$ cat config.mk
export PLATFORM = ihp-sg13g2
export DESIGN_NAME = execute
export DESIGN_NICKNAME = d
export VERILOG_FILES = /design/src/rtl/execute.sv
export SDC_FILE = /design/constraint.sdc
export NUM_CORES = 1
export LEC_CHECK = 0
export BUFFER_PORTS_ARGS = -buffer_cell sg13g2_buf_2
export CAP_MARGIN = 20
export CORE_MARGIN = 20
export CORE_UTILIZATION = 39
export CTS_CLUSTER_SIZE = 6
export DETAILED_ROUTE_END_ITERATION = 6
export PLACE_DENSITY = 0.66
export REMOVE_ABC_BUFFERS = 1
export SLEW_MARGIN = 20
export SYNTH_ARGS = -nofsm -noshare
export SYNTH_HDL_FRONTEND = slang
export SYNTH_SLANG_ARGS = --single-unit
$ cat constraint.sdc
create_clock -name clk -period 7.2 [get_ports clk]
set_input_delay 2.16 -clock clk [delete_from_list [all_inputs] [get_ports clk]]
set_output_delay 2.16 -clock clk [all_outputs]
set_load 0.02 [all_outputs]
$ cat src/rtl/execute.sv
`default_nettype none
// ============================================================================
//  Module   : execute
//  Purpose  : EX stage of a five-stage MIPS-style pipeline. Computes the
//             branch target, selects the destination register, decodes the
//             ALU operation, runs a 32-bit ALU and holds the EX/MEM pipeline
//             register. Results reach MEM one clock after operands arrive.
//  Ports    :
//    clk, rst_n        - clock (rising edge), async active-low reset
//    wb_ctl, m_ctl     - write-back / memory control, passed through
//    regdst, alusrc    - destination register / operand-B selects
//    aluop, funct      - ALU operation class and R-type function field
//    npcout            - PC+4 of the instruction
//    rdata1, rdata2    - register operands A and B (B is also store data)
//    s_extendout       - sign-extended immediate
//    instrout_2016/1511- rt / rd register numbers
//    wb_ctlout, branch, memread, memwrite, EX_MEM_NPC, zero, alu_result,
//    rdata2out, five_bit_muxout - registered EX/MEM outputs
//  Revision : 1.0 - initial release
// ============================================================================
module execute (
  input  logic        clk,
  input  logic        rst_n,
  input  logic [1:0]  wb_ctl,
  input  logic [2:0]  m_ctl,
  input  logic        regdst,
  input  logic        alusrc,
  input  logic [1:0]  aluop,
  input  logic [31:0] npcout,
  input  logic [31:0] rdata1,
  input  logic [31:0] rdata2,
  input  logic [31:0] s_extendout,
  input  logic [4:0]  instrout_2016,
  input  logic [4:0]  instrout_1511,
  input  logic [5:0]  funct,
  output logic [1:0]  wb_ctlout,
  output logic        branch,
  output logic        memread,
  output logic        memwrite,
  output logic [31:0] EX_MEM_NPC,
  output logic        zero,
  output logic [31:0] alu_result,
  output logic [31:0] rdata2out,
  output logic [4:0]  five_bit_muxout
);

  // ALU select encodings
  localparam logic [2:0] C_SEL_AND = 3'b000;
  localparam logic [2:0] C_SEL_OR  = 3'b001;
  localparam logic [2:0] C_SEL_ADD = 3'b010;
  localparam logic [2:0] C_SEL_NOP = 3'b011;
  localparam logic [2:0] C_SEL_SUB = 3'b110;
  localparam logic [2:0] C_SEL_SLT = 3'b111;

  logic [31:0] w_branch_target;
  logic [31:0] w_operand_b;
  logic [4:0]  w_dest_reg;
  logic [2:0]  w_alu_sel;
  logic [31:0] w_alu_out;
  logic        w_slt;

  // Word offset to byte offset; the sum wraps silently.
  assign w_branch_target = npcout + {s_extendout[29:0], 2'b00};
  assign w_operand_b     = alusrc ? s_extendout : rdata2;
  assign w_dest_reg      = regdst ? instrout_1511 : instrout_2016;
  assign w_slt           = $signed(rdata1) < $signed(w_operand_b);

  // ALU control: loads/stores add, branches subtract, R-type uses funct.
  always_comb begin
    w_alu_sel = C_SEL_NOP;
    if (aluop[1]) begin
      case (funct)
        6'b100000: w_alu_sel = C_SEL_ADD;
        6'b100010: w_alu_sel = C_SEL_SUB;
        6'b100100: w_alu_sel = C_SEL_AND;
        6'b100101: w_alu_sel = C_SEL_OR;
        6'b101010: w_alu_sel = C_SEL_SLT;
        default:   w_alu_sel = C_SEL_NOP;
      endcase
    end else if (aluop[0]) begin
      w_alu_sel = C_SEL_SUB;
    end else begin
      w_alu_sel = C_SEL_ADD;
    end
  end

  always_comb begin
    w_alu_out = 32'd0;
    case (w_alu_sel)
      C_SEL_AND: w_alu_out = rdata1 & w_operand_b;
      C_SEL_OR:  w_alu_out = rdata1 | w_operand_b;
      C_SEL_ADD: w_alu_out = rdata1 + w_operand_b;
      C_SEL_SUB: w_alu_out = rdata1 - w_operand_b;
      C_SEL_SLT: w_alu_out = {31'd0, w_slt};
      default:   w_alu_out = 32'd0;
    endcase
  end

  // EX/MEM pipeline register
  always_ff @(posedge clk or negedge rst_n) begin
    if (!rst_n) begin
      wb_ctlout       <= 2'd0;
      branch          <= 1'b0;
      memread         <= 1'b0;
      memwrite        <= 1'b0;
      EX_MEM_NPC      <= 32'd0;
      zero            <= 1'b0;
      alu_result      <= 32'd0;
      rdata2out       <= 32'd0;
      five_bit_muxout <= 5'd0;
    end else begin
      wb_ctlout       <= wb_ctl;
      branch          <= m_ctl[2];
      memread         <= m_ctl[1];
      memwrite        <= m_ctl[0];
      EX_MEM_NPC      <= w_branch_target;
      zero            <= (w_alu_out == 32'd0);
      alu_result      <= w_alu_out;
      // Store data is always the register operand, never the immediate.
      rdata2out       <= rdata2;
      five_bit_muxout <= w_dest_reg;
    end
  end

endmodule
`default_nettype wire

==> results of run 1 <==
==> worst max-delay path by stage <==
stage          slack (ns)    from        endpoint  cells after the start
6_report             1.57  alusrc  zero$_DFF_PN0_                     21
5_1_grt              1.18  alusrc  zero$_DFF_PN0_                     22
4_1_cts              1.62  alusrc  zero$_DFF_PN0_                     22
3_5_place_dp         1.28  alusrc  zero$_DFF_PN0_                     22
3_3_place_gp         1.44  alusrc  zero$_DFF_PN0_                     22
2_1_floorplan        2.36  alusrc  zero$_DFF_PN0_                     18
==> layout by cell type, fill, tap and decap left out, types with 5 or more instances in the layout <==
cell / n
buf_2: 261
nand2b_1: 21
buf_16: 16
and2_1: 24
nor3_1: 30
o21ai_1: 145
a221oi_1: 25
mux2_2: 7
inv_1: 57
nor4_1: 14
a22oi_1: 31
xnor2_1: 80
nor2b_1: 27
nand4_1: 19
a21oi_1: 84
a21oi_2: 6
nor2_1: 107
dfrbpq_1: 107
or3_1: 14
or2_1: 16
nand3_1: 37
a21o_1: 47
nand3b_1: 5
buf_1: 58
xor2_1: 35
and3_1: 15
mux2_1: 26
nand2_1: 99
==> cell type report <==
class                      count  area [um2]  share of cell area, %
inverter                      52       283.0                  1.514
clock buffer                  17       749.3                  4.007
clock inverter                 5       27.22                 0.1455
multi-input combinational    924        9609                  51.39
sequential                   107        5242                  28.03
timing repair buffer         319        2789                  14.91
==> critical path: cells and delay by family <==
kind | cells | cell delay [ns]
simple gates | 10 | 1.75
compound gates | 6 | 0.90
buf+inv | 4 | 0.73
mux | 1 | 0.27
==> metal layers <==
| metal | GRT usage [%] | vias up |
|---|---|---|
| Metal1 | - | 4642 |
| Metal2 | 21.53 | 4017 |
| Metal3 | 15.08 | 204 |
| Metal4 | 0.02209 | 2 |
| Metal5 | 0 | - |
==> kinds of logic after synthesis <==
group | share of synthesized area (%)
mux | 3.751
compound gates | 21.23
buf+inv | 8.904
simple gates | 23.72
xor+xnor | 10.24
flops | 32.16
==> registers in the layout, summed over array words and instances, names as in the netlist <==
register and flops:
wb_ctlout 2, EX_MEM_NPC 32, zero 1, alu_result 32, five_bit_muxout 5, memread 1
memwrite 1, branch 1, rdata2out 32
==> power breakdown <==
part / internal, mW / switching, mW
Clock: 0.335 / 0.185
Sequential: 0.890 / 0.0124
Combinational: 0.195 / 0.294
Total: 1.42 / 0.491
==> out/qor.csv, run 1 <==
stage,metric,value,unit
timing,fin worst setup slack,1.571,ns
place,Port Buffers,261,
route,top sig layer,Metal5,
synthesis,sequential fraction of the synthesis area,32.16,%
synthesis,Synth cell types,36,
route,Initial DRT Pass Iterations,5,
synthesis,Synth warnings,1,
synthesis,"Avg Cell Area, Syn",13.76,um2
timing,Final min period,5.629,ns
floorplan,Die Height,244.5,um
power_and_ir_drop,"IR drop worst, VDD",2.662,mV
cts,"Gates resized, CTS repair",0,
floorplan,die area,59760,um2
cts,clk buf depth,2,
place,Placed Area,17920,um2
floorplan,CORE AREA,40870,um2
route,routed vias/inst,6.225,
power_and_ir_drop,P_leak,1477,nW
cts,CTS buffer count,17,
synthesis,"count leader, synth",o21ai_1,
setup_path,"slowest stage delay, CP",0.37,ns
floorplan,n_taps,0,
global_route,first-pass GRT wire length,61.39,mm
floorplan,Die W,244.5,um
place,Detailed Place HPWL,34.88,mm
route,routed wire length,41.95,mm
timing,pins over their fanout limit,1,
cts,Clock Sinks,107,
setup_path,Worst EP arrival,5.81,ns
timing,relative max-transition margin,79.38,%
place,routability cong.,0.5493,
outcome,failing checks,max-fanout violations,
global_route,largest net degree at the start of global routing,17,
global_route,GRT Residual Overflow,0,
job,number of max-cap violations,0,
timing,final setup violation count,0,
cts,Max H-tree Level,4,
timing,Setup TNS,0,ns
synthesis,Cells after Synth,1185,
synthesis,"top cells by area, synth","dfrbpq_1, o21ai_1, xnor2_1, nor2_1, a21oi_1",
cts,buffer count from post-CTS setup fixing,0,
min_path,Worst Hold Depth,1,
cells_and_area,Layout fillers,2541,
power_and_ir_drop,Final Total Pwr,1.913,mW
cells_and_area,Antenna diodes,0,
route,Via Count,8865,
cells_and_area,Finished Layout Cells,1424,
global_route,vias in the first global route,8822,
route,DRT Metal2 WL,21.59,mm
min_path,Hold Path End,memwrite$_DFF_PN0_,
cells_and_area,fin util,45.75,%
setup_path,"Max stage delay cell, worst path",nand4_1,
global_route,Overall Global Routing Usage,9.001,%
cts,CTS clock-pin slew for the worst setup and hold paths,0.03,ns
timing,Hold WS,1.937,ns
min_path,worst min-delay path category,in -> reg,
synthesis,Synth Register Bits,107,
floorplan,I/O Pins,262,
place,DP Worst Slack,1.284,ns
min_path,hold_sp,m_ctl[0],
place,placed cell count,1402,
cells_and_area,proportion of layout cells with a drive suffix above 1,21.00,%
timing,Max Slew Vio Count,0,
timing,fin crit share,78.19,%
setup_path,Critical Path End Type,flip-flop,
route,routed wl Metal3,19.21,mm
cells_and_area,Final nets,1576,
synthesis,share of the synthesized area in the top cell type,32.16,%
timing,Fmax achieved,177.6,MHz
floorplan,Site Rows,53,
synthesis,synthesized area,16300,um2
setup_path,critical-path cell list,"buf_2, buf_1, buf_1, buf_1, mux2_1, nor2_1, nand2b_1, nand4_1, a21o_1, and3_1, a221oi_1, nand4_1, a221oi_1, nor4_2, a221oi_1, or3_1, or2_1, a21oi_1, a21o_1, nor4_1, and4_1",
cts,CTS root buf,buf_8,
synthesis,cell taking the most area after synthesis,dfrbpq_1,
outcome,status,"complete, but fails checks",
route,initial DRC count,439,
setup_path,WP data required,7.38,ns
setup_path,worst setup path category,in -> reg,
timing,RSZ-0062 raised after global routing,no,
synthesis,commonest cells in the netlist,"o21ai_1, dfrbpq_1, nor2_1",
setup_path,Setup crit start kind,input pin,
timing,worst-margin pin slew,0.5171,ns
synthesis,"Top FF cell, synth",dfrbpq_1,
cts,Post-CTS Hold Fix Bufs,0,
route,DRC Markers,0,
route,DRT antenna net count,0,
floorplan,Starting Density,39.89,%
route,wire per inst,29.46,um
cts,CTS tree,done,
timing,final hold violation count,0,
cells_and_area,area delta synth->final,14.70,%
power_and_ir_drop,Power Dens Cells,102.3,nW/um2
global_route,antenna violations before repair,0,
route,DR WL Metal4,1.117,mm
cells_and_area,Finished Cell Area,18700,um2
setup_path,peak fanout along the critical path,8,
Note: power is estimated with default switching activity, not from simulation.
==> run 2, diff against run 1 <==
--- a/config.mk
+++ b/config.mk
@@ -11,7 +11,7 @@
 export CORE_UTILIZATION = 39
 export CTS_CLUSTER_SIZE = 6
 export DETAILED_ROUTE_END_ITERATION = 6
-export PLACE_DENSITY = 0.66
+export PLACE_DENSITY = 0.68
 export REMOVE_ABC_BUFFERS = 1
 export SLEW_MARGIN = 20
 export SYNTH_ARGS = -nofsm -noshare
==> constraint.sdc (replaced) <==
create_clock -name clk -period 5 [get_ports clk]
set_input_delay 1.5 -clock clk [delete_from_list [all_inputs] [get_ports clk]]
set_output_delay 1.5 -clock clk [all_outputs]
set_load 0.02 [all_outputs]
==> out/qor.csv, run 2 (synthesized netlist as in run 1, its figures left out) <==
stage,metric,value,unit
outcome,status,"complete, but fails checks",
outcome,failing checks,max-fanout violations,
place,Placed Area,18040,um2
setup_path,worst setup path category,in -> reg,
setup_path,Critical Path End Type,flip-flop,
min_path,worst min-delay path category,in -> reg,
timing,worst-margin pin slew,0.4371,ns
setup_path,Worst EP arrival,4.83,ns
route,DRC Markers,0,
setup_path,crit path launch,alusrc,
cells_and_area,Top Registers,"EX_MEM_NPC: 32 flops, alu_result: 32 flops, rdata2out: 32 flops",
cells_and_area,Antenna diodes,0,
global_route,Overall Global Routing Usage,9.026,%
cts,CTS clock-pin slew for the worst setup and hold paths,0.03,ns
cts,buffer count from post-CTS setup fixing,0,
cells_and_area,"most common cell after layout, fill and taps aside",buf_2,
cts,CTS root buf,buf_8,
timing,final hold violation count,0,
timing,Setup TNS,0,ns
floorplan,n_taps,0,
timing,fin crit share,93.10,%
cts,Clock Sinks,107,
cts,Max H-tree Level,4,
cts,"Gates resized, CTS repair",0,
setup_path,Worst path depth,21,
place,routability cong.,0.5502,
route,DRT antenna net count,0,
floorplan,Site Rows,53,
setup_path,critical-path cell list,"buf_2, buf_2, buf_1, mux2_2, xnor2_1, nor4_1, nand3b_1, o21ai_1, nor3_1, o21ai_1, a21oi_1, o21ai_1, a21oi_1, o21ai_1, nand3_1, nor4_1, nand4_1, nor4_1, nand2b_1, nor4_1, and4_1",
power_and_ir_drop,P_leak,1479,nW
route,Via Count,9069,
global_route,antenna violations before repair,0,
timing,Fmax achieved,214.8,MHz
setup_path,peak fanout along the critical path,7,
cts,CTS tree,done,
cells_and_area,proportion of layout cells with a drive suffix above 1,21.00,%
timing,pins over their fanout limit,1,
route,initial DRC count,521,
cells_and_area,Finished Cell Area,18810,um2
cts,Post-CTS Hold Fix Bufs,0,
power_and_ir_drop,"IR drop worst, VDD",5.844,mV
floorplan,I/O Pins,262,
job,number of max-cap violations,0,
setup_path,Setup crit start kind,input pin,
floorplan,Starting Density,39.89,%
setup_path,CP Capture Point,zero$_DFF_PN0_,
setup_path,WP data required,5.18,ns
floorplan,CORE AREA,40870,um2
cells_and_area,Final nets,1590,
cells_and_area,area delta synth->final,15.39,%
cells_and_area,most frequent cells in the layout,"buf_2, o21ai_1, dfrbpq_1, nor2_1, nand2_1",
cts,CTS buffer count,17,
timing,relative max-transition margin,82.57,%
timing,Max Slew Vio Count,0,
floorplan,Die W,244.5,um
cts,clk buf depth,2,
global_route,first-pass GRT wire length,61.47,mm
global_route,vias in the first global route,8812,
setup_path,"Max stage delay cell, worst path",nor4_1,
place,Detailed Place HPWL,35.13,mm
timing,RSZ-0062 raised after global routing,no,
place,Port Buffers,261,
route,routed wire length,42.20,mm
timing,Final min period,4.655,ns
power_and_ir_drop,Power Dens Cells,147.0,nW/um2
route,wire per inst,29.34,um
timing,final setup violation count,0,
route,routed vias/inst,6.307,
setup_path,"delay-heaviest family, CP",simple AND/OR/NAND/NOR gates,
global_route,largest net degree at the start of global routing,17,
route,Initial DRT Pass Iterations,5,
setup_path,WP buf/inv,3,
floorplan,die area,59760,um2
global_route,GRT Residual Overflow,0,
timing,Hold WS,1.283,ns
floorplan,Die Height,244.5,um
setup_path,"slowest stage delay, CP",0.27,ns
[run 2: cell types whose count changed in the layout (fill, tap and decap cells not counted), sizes merged]
cell and change:
buf +14
[run 2: where the power goes]
| group | total, mW | internal (mW) | switching [mW] |
|---|---|---|---|
| combinational | 0.713 | 0.285 | 0.428 |
| sequential | 1.30 | 1.28 | 0.0186 |
| clock | 0.752 | 0.482 | 0.268 |
[run 2: final cells by class]
class | count | area, um2
fill | 2499 | 22060
multi-input combinational | 924 | 9609
sequential | 107 | 5242
timing repair buffer | 333 | 2901
clock buffer | 17 | 749.3
inverter | 52 | 283.0
clock inverter | 5 | 27.22
[run 2: routing by layer]
| metal | up-vias | GRT usage [%] | wire length (um) |
|---|---|---|---|
| Metal2 | 4140 | 21.67 | 20940 |
| Metal5 | - | 0 | 0 |
| Metal3 | 273 | 15.04 | 19680 |
| Metal1 | 4656 | - | - |
| Metal4 | 0 | 0.03682 | 1578 |
[run 2: worst min path at each step]
stage | from | end | slack (ns) | cells after the start
2_1_floorplan | npcout[0] | EX_MEM_NPC[0]$_DFF_PN0_ | 1.53 | 0
3_3_place_gp | m_ctl[2] | branch$_DFF_PN0_ | 1.59 | 1
3_5_place_dp | m_ctl[2] | branch$_DFF_PN0_ | 1.59 | 1
4_1_cts | m_ctl[2] | branch$_DFF_PN0_ | 1.25 | 1
5_1_grt | rdata2[21] | rdata2out[21]$_DFF_PN0_ | 1.23 | 1
6_report | npcout[1] | EX_MEM_NPC[1]$_DFF_PN0_ | 1.28 | 1
[run 2: through the flow]
step	power, mW	util [%]	setup WS (ns)	cells
3_3_place_gp	2.009	44.13	0.1735	1416
6_report	2.764	46.03	0.3449	1438
3_5_place_dp	2.020	44.13	0.07540	1416
4_1_cts	2.781	46.03	0.3828	1438
5_1_grt	2.883	46.03	0.02377	1438
2_1_floorplan	1.733	-	0.8183	1083
==> run 3, diff against run 2 <==
--- a/config.mk
+++ b/config.mk
@@ -9,9 +9,9 @@
 export CAP_MARGIN = 20
 export CORE_MARGIN = 20
 export CORE_UTILIZATION = 39
-export CTS_CLUSTER_SIZE = 6
+export CTS_CLUSTER_SIZE = 4
 export DETAILED_ROUTE_END_ITERATION = 6
-export PLACE_DENSITY = 0.68
+export PLACE_DENSITY = 0.66
 export REMOVE_ABC_BUFFERS = 1
 export SLEW_MARGIN = 20
 export SYNTH_ARGS = -nofsm -noshare
==> constraint.sdc (replaced) <==
create_clock -name clk -period 5.6 [get_ports clk]
set_input_delay 1.68 -clock clk [delete_from_list [all_inputs] [get_ports clk]]
set_output_delay 1.68 -clock clk [all_outputs]
set_load 0.02 [all_outputs]
==> out/qor.csv, run 3 (synthesized netlist as in run 1, its figures left out) <==
stage,metric,value,unit
outcome,status,"complete, but fails checks",
outcome,failing checks,max-fanout violations,
power_and_ir_drop,"IR drop worst, VDD",5.251,mV
cts,CTS clock-pin slew for the worst setup and hold paths,0.03,ns
power_and_ir_drop,P_leak,1476,nW
route,DRC Markers,0,
global_route,GRT Metal2 Usage,21.29,%
cells_and_area,"most common cell after layout, fill and taps aside",buf_2,
cts,clk buf depth,2,
floorplan,die area,59760,um2
floorplan,Die Height,244.5,um
cts,CTS tree,done,
min_path,hold_sp,m_ctl[1],
global_route,first-pass GRT wire length,60.16,mm
cells_and_area,area delta synth->final,14.86,%
timing,worst-margin pin slew,0.7872,ns
setup_path,Setup crit start kind,input pin,
timing,final hold violation count,0,
place,Placed Area,17950,um2
global_route,Metal3 Use GR,14.66,%
cts,CTS root buf,buf_8,
cts,"Gates resized, CTS repair",0,
setup_path,Worst EP arrival,5.18,ns
cells_and_area,most frequent cells in the layout,"buf_2, o21ai_1, dfrbpq_1, nor2_1, nand2_1",
power_and_ir_drop,Power Dens Cells,131.2,nW/um2
route,Via Count,8842,
setup_path,WP data required,5.78,ns
cts,Clock Sinks,107,
floorplan,I/O Pins,262,
floorplan,n_taps,0,
place,Port Buffers,261,
global_route,Overall Global Routing Usage,8.826,%
cells_and_area,Top Registers,"EX_MEM_NPC: 32 flops, alu_result: 32 flops, rdata2out: 32 flops",
route,initial DRC count,477,
global_route,Metal4 Use GR,0,%
place,routability cong.,0.5518,
timing,RSZ-0062 raised after global routing,no,
cts,buffer count from post-CTS setup fixing,0,
route,routed vias/inst,6.196,
route,wire per inst,28.87,um
cts,Max H-tree Level,4,
timing,fin worst setup slack,0.6011,ns
timing,fin crit share,89.27,%
timing,relative max-transition margin,68.61,%
min_path,Hold Path End,memread$_DFF_PN0_,
cells_and_area,Antenna diodes,0,
global_route,largest net degree at the start of global routing,17,
place,placed cell count,1405,
setup_path,worst setup path category,in -> reg,
floorplan,Site Rows,53,
timing,Hold WS,1.457,ns
floorplan,Starting Density,39.89,%
setup_path,peak fanout along the critical path,8,
cts,CTS buffer count,17,
cells_and_area,Final nets,1579,
global_route,antenna violations before repair,0,
timing,pins over their fanout limit,1,
min_path,worst min-delay path category,in -> reg,
timing,Max Slew Vio Count,0,
cells_and_area,Finished Cell Area,18720,um2
place,DP Worst Slack,0.3181,ns
cts,Post-CTS Hold Fix Bufs,0,
global_route,GRT Residual Overflow,0,
global_route,vias in the first global route,8715,
floorplan,CORE AREA,40870,um2
timing,Fmax achieved,200.0,MHz
min_path,Worst Hold Depth,1,
route,routed wire length,41.19,mm
cells_and_area,proportion of layout cells with a drive suffix above 1,21.09,%
route,Initial DRT Pass Iterations,5,
timing,final setup violation count,0,
timing,Final min period,4.999,ns
global_route,gr busiest metal,Metal2,
job,number of max-cap violations,0,
place,Detailed Place HPWL,34.10,mm
cells_and_area,Finished Layout Cells,1427,
floorplan,Die W,244.5,um
timing,Setup TNS,0,ns
setup_path,Critical Path End Type,flip-flop,
route,DRT antenna net count,0,
[run 3: cell count changes in the layout (fill, tap and decap cells not counted), sizes merged]
cell  change
buf      -11
[run 3: per-stage QoR]
stage,total power [mW],util (%)
3_5_place_dp,1.797,43.92
3_3_place_gp,1.789,43.92
6_report,2.457,45.82
2_1_floorplan,1.547,-
5_1_grt,2.565,45.82
4_1_cts,2.473,45.82
[run 3: final cells by class]
type                    count  area [um2]
inverters                  52       283.0
clock buffers              17       749.3
flip-flops and latches    107        5242
fillers                  2566       22140
clock inverters             5       27.22
multi-input cells         924        9609
repair buffers            322        2814
[run 3: layer usage]
metal   share of wire (%)  routed length, um
Metal2                 51              21070
Metal4                2.5               1043
Metal5              0.019                  8
Metal3                 46              19070
[run 3: report_power, final]
group	switching, mW	internal [mW]
clock	0.237	0.431
combinational	0.375	0.252
sequential	0.0163	1.14
[run 3: critical path, cell delays in order]
cell and delay (ns):
buf_2 0.16, buf_1 0.21, buf_1 0.17, mux2_2 0.25, xnor2_1 0.24, nor4_2 0.12, nor3_2 0.10, o21ai_1 0.12
nor4_2 0.19, nor3_1 0.09, nor4_2 0.27, a21oi_2 0.08, o21ai_1 0.16, nand3_1 0.15, nand4_1 0.08, nand4_1 0.24
a221oi_1 0.25, o21ai_1 0.14, and2_1 0.09, a221oi_1 0.19, and4_1 0.18
[run 3: worst max path at each step]
stage	from	to	slack, ns
after floorplan	alusrc	zero$_DFF_PN0_	1.24
after global placement	alusrc	zero$_DFF_PN0_	0.49
after detailed placement	alusrc	zero$_DFF_PN0_	0.32
after CTS	alusrc	zero$_DFF_PN0_	0.64
after global routing	alusrc	zero$_DFF_PN0_	0.26
final	alusrc	zero$_DFF_PN0_	0.60
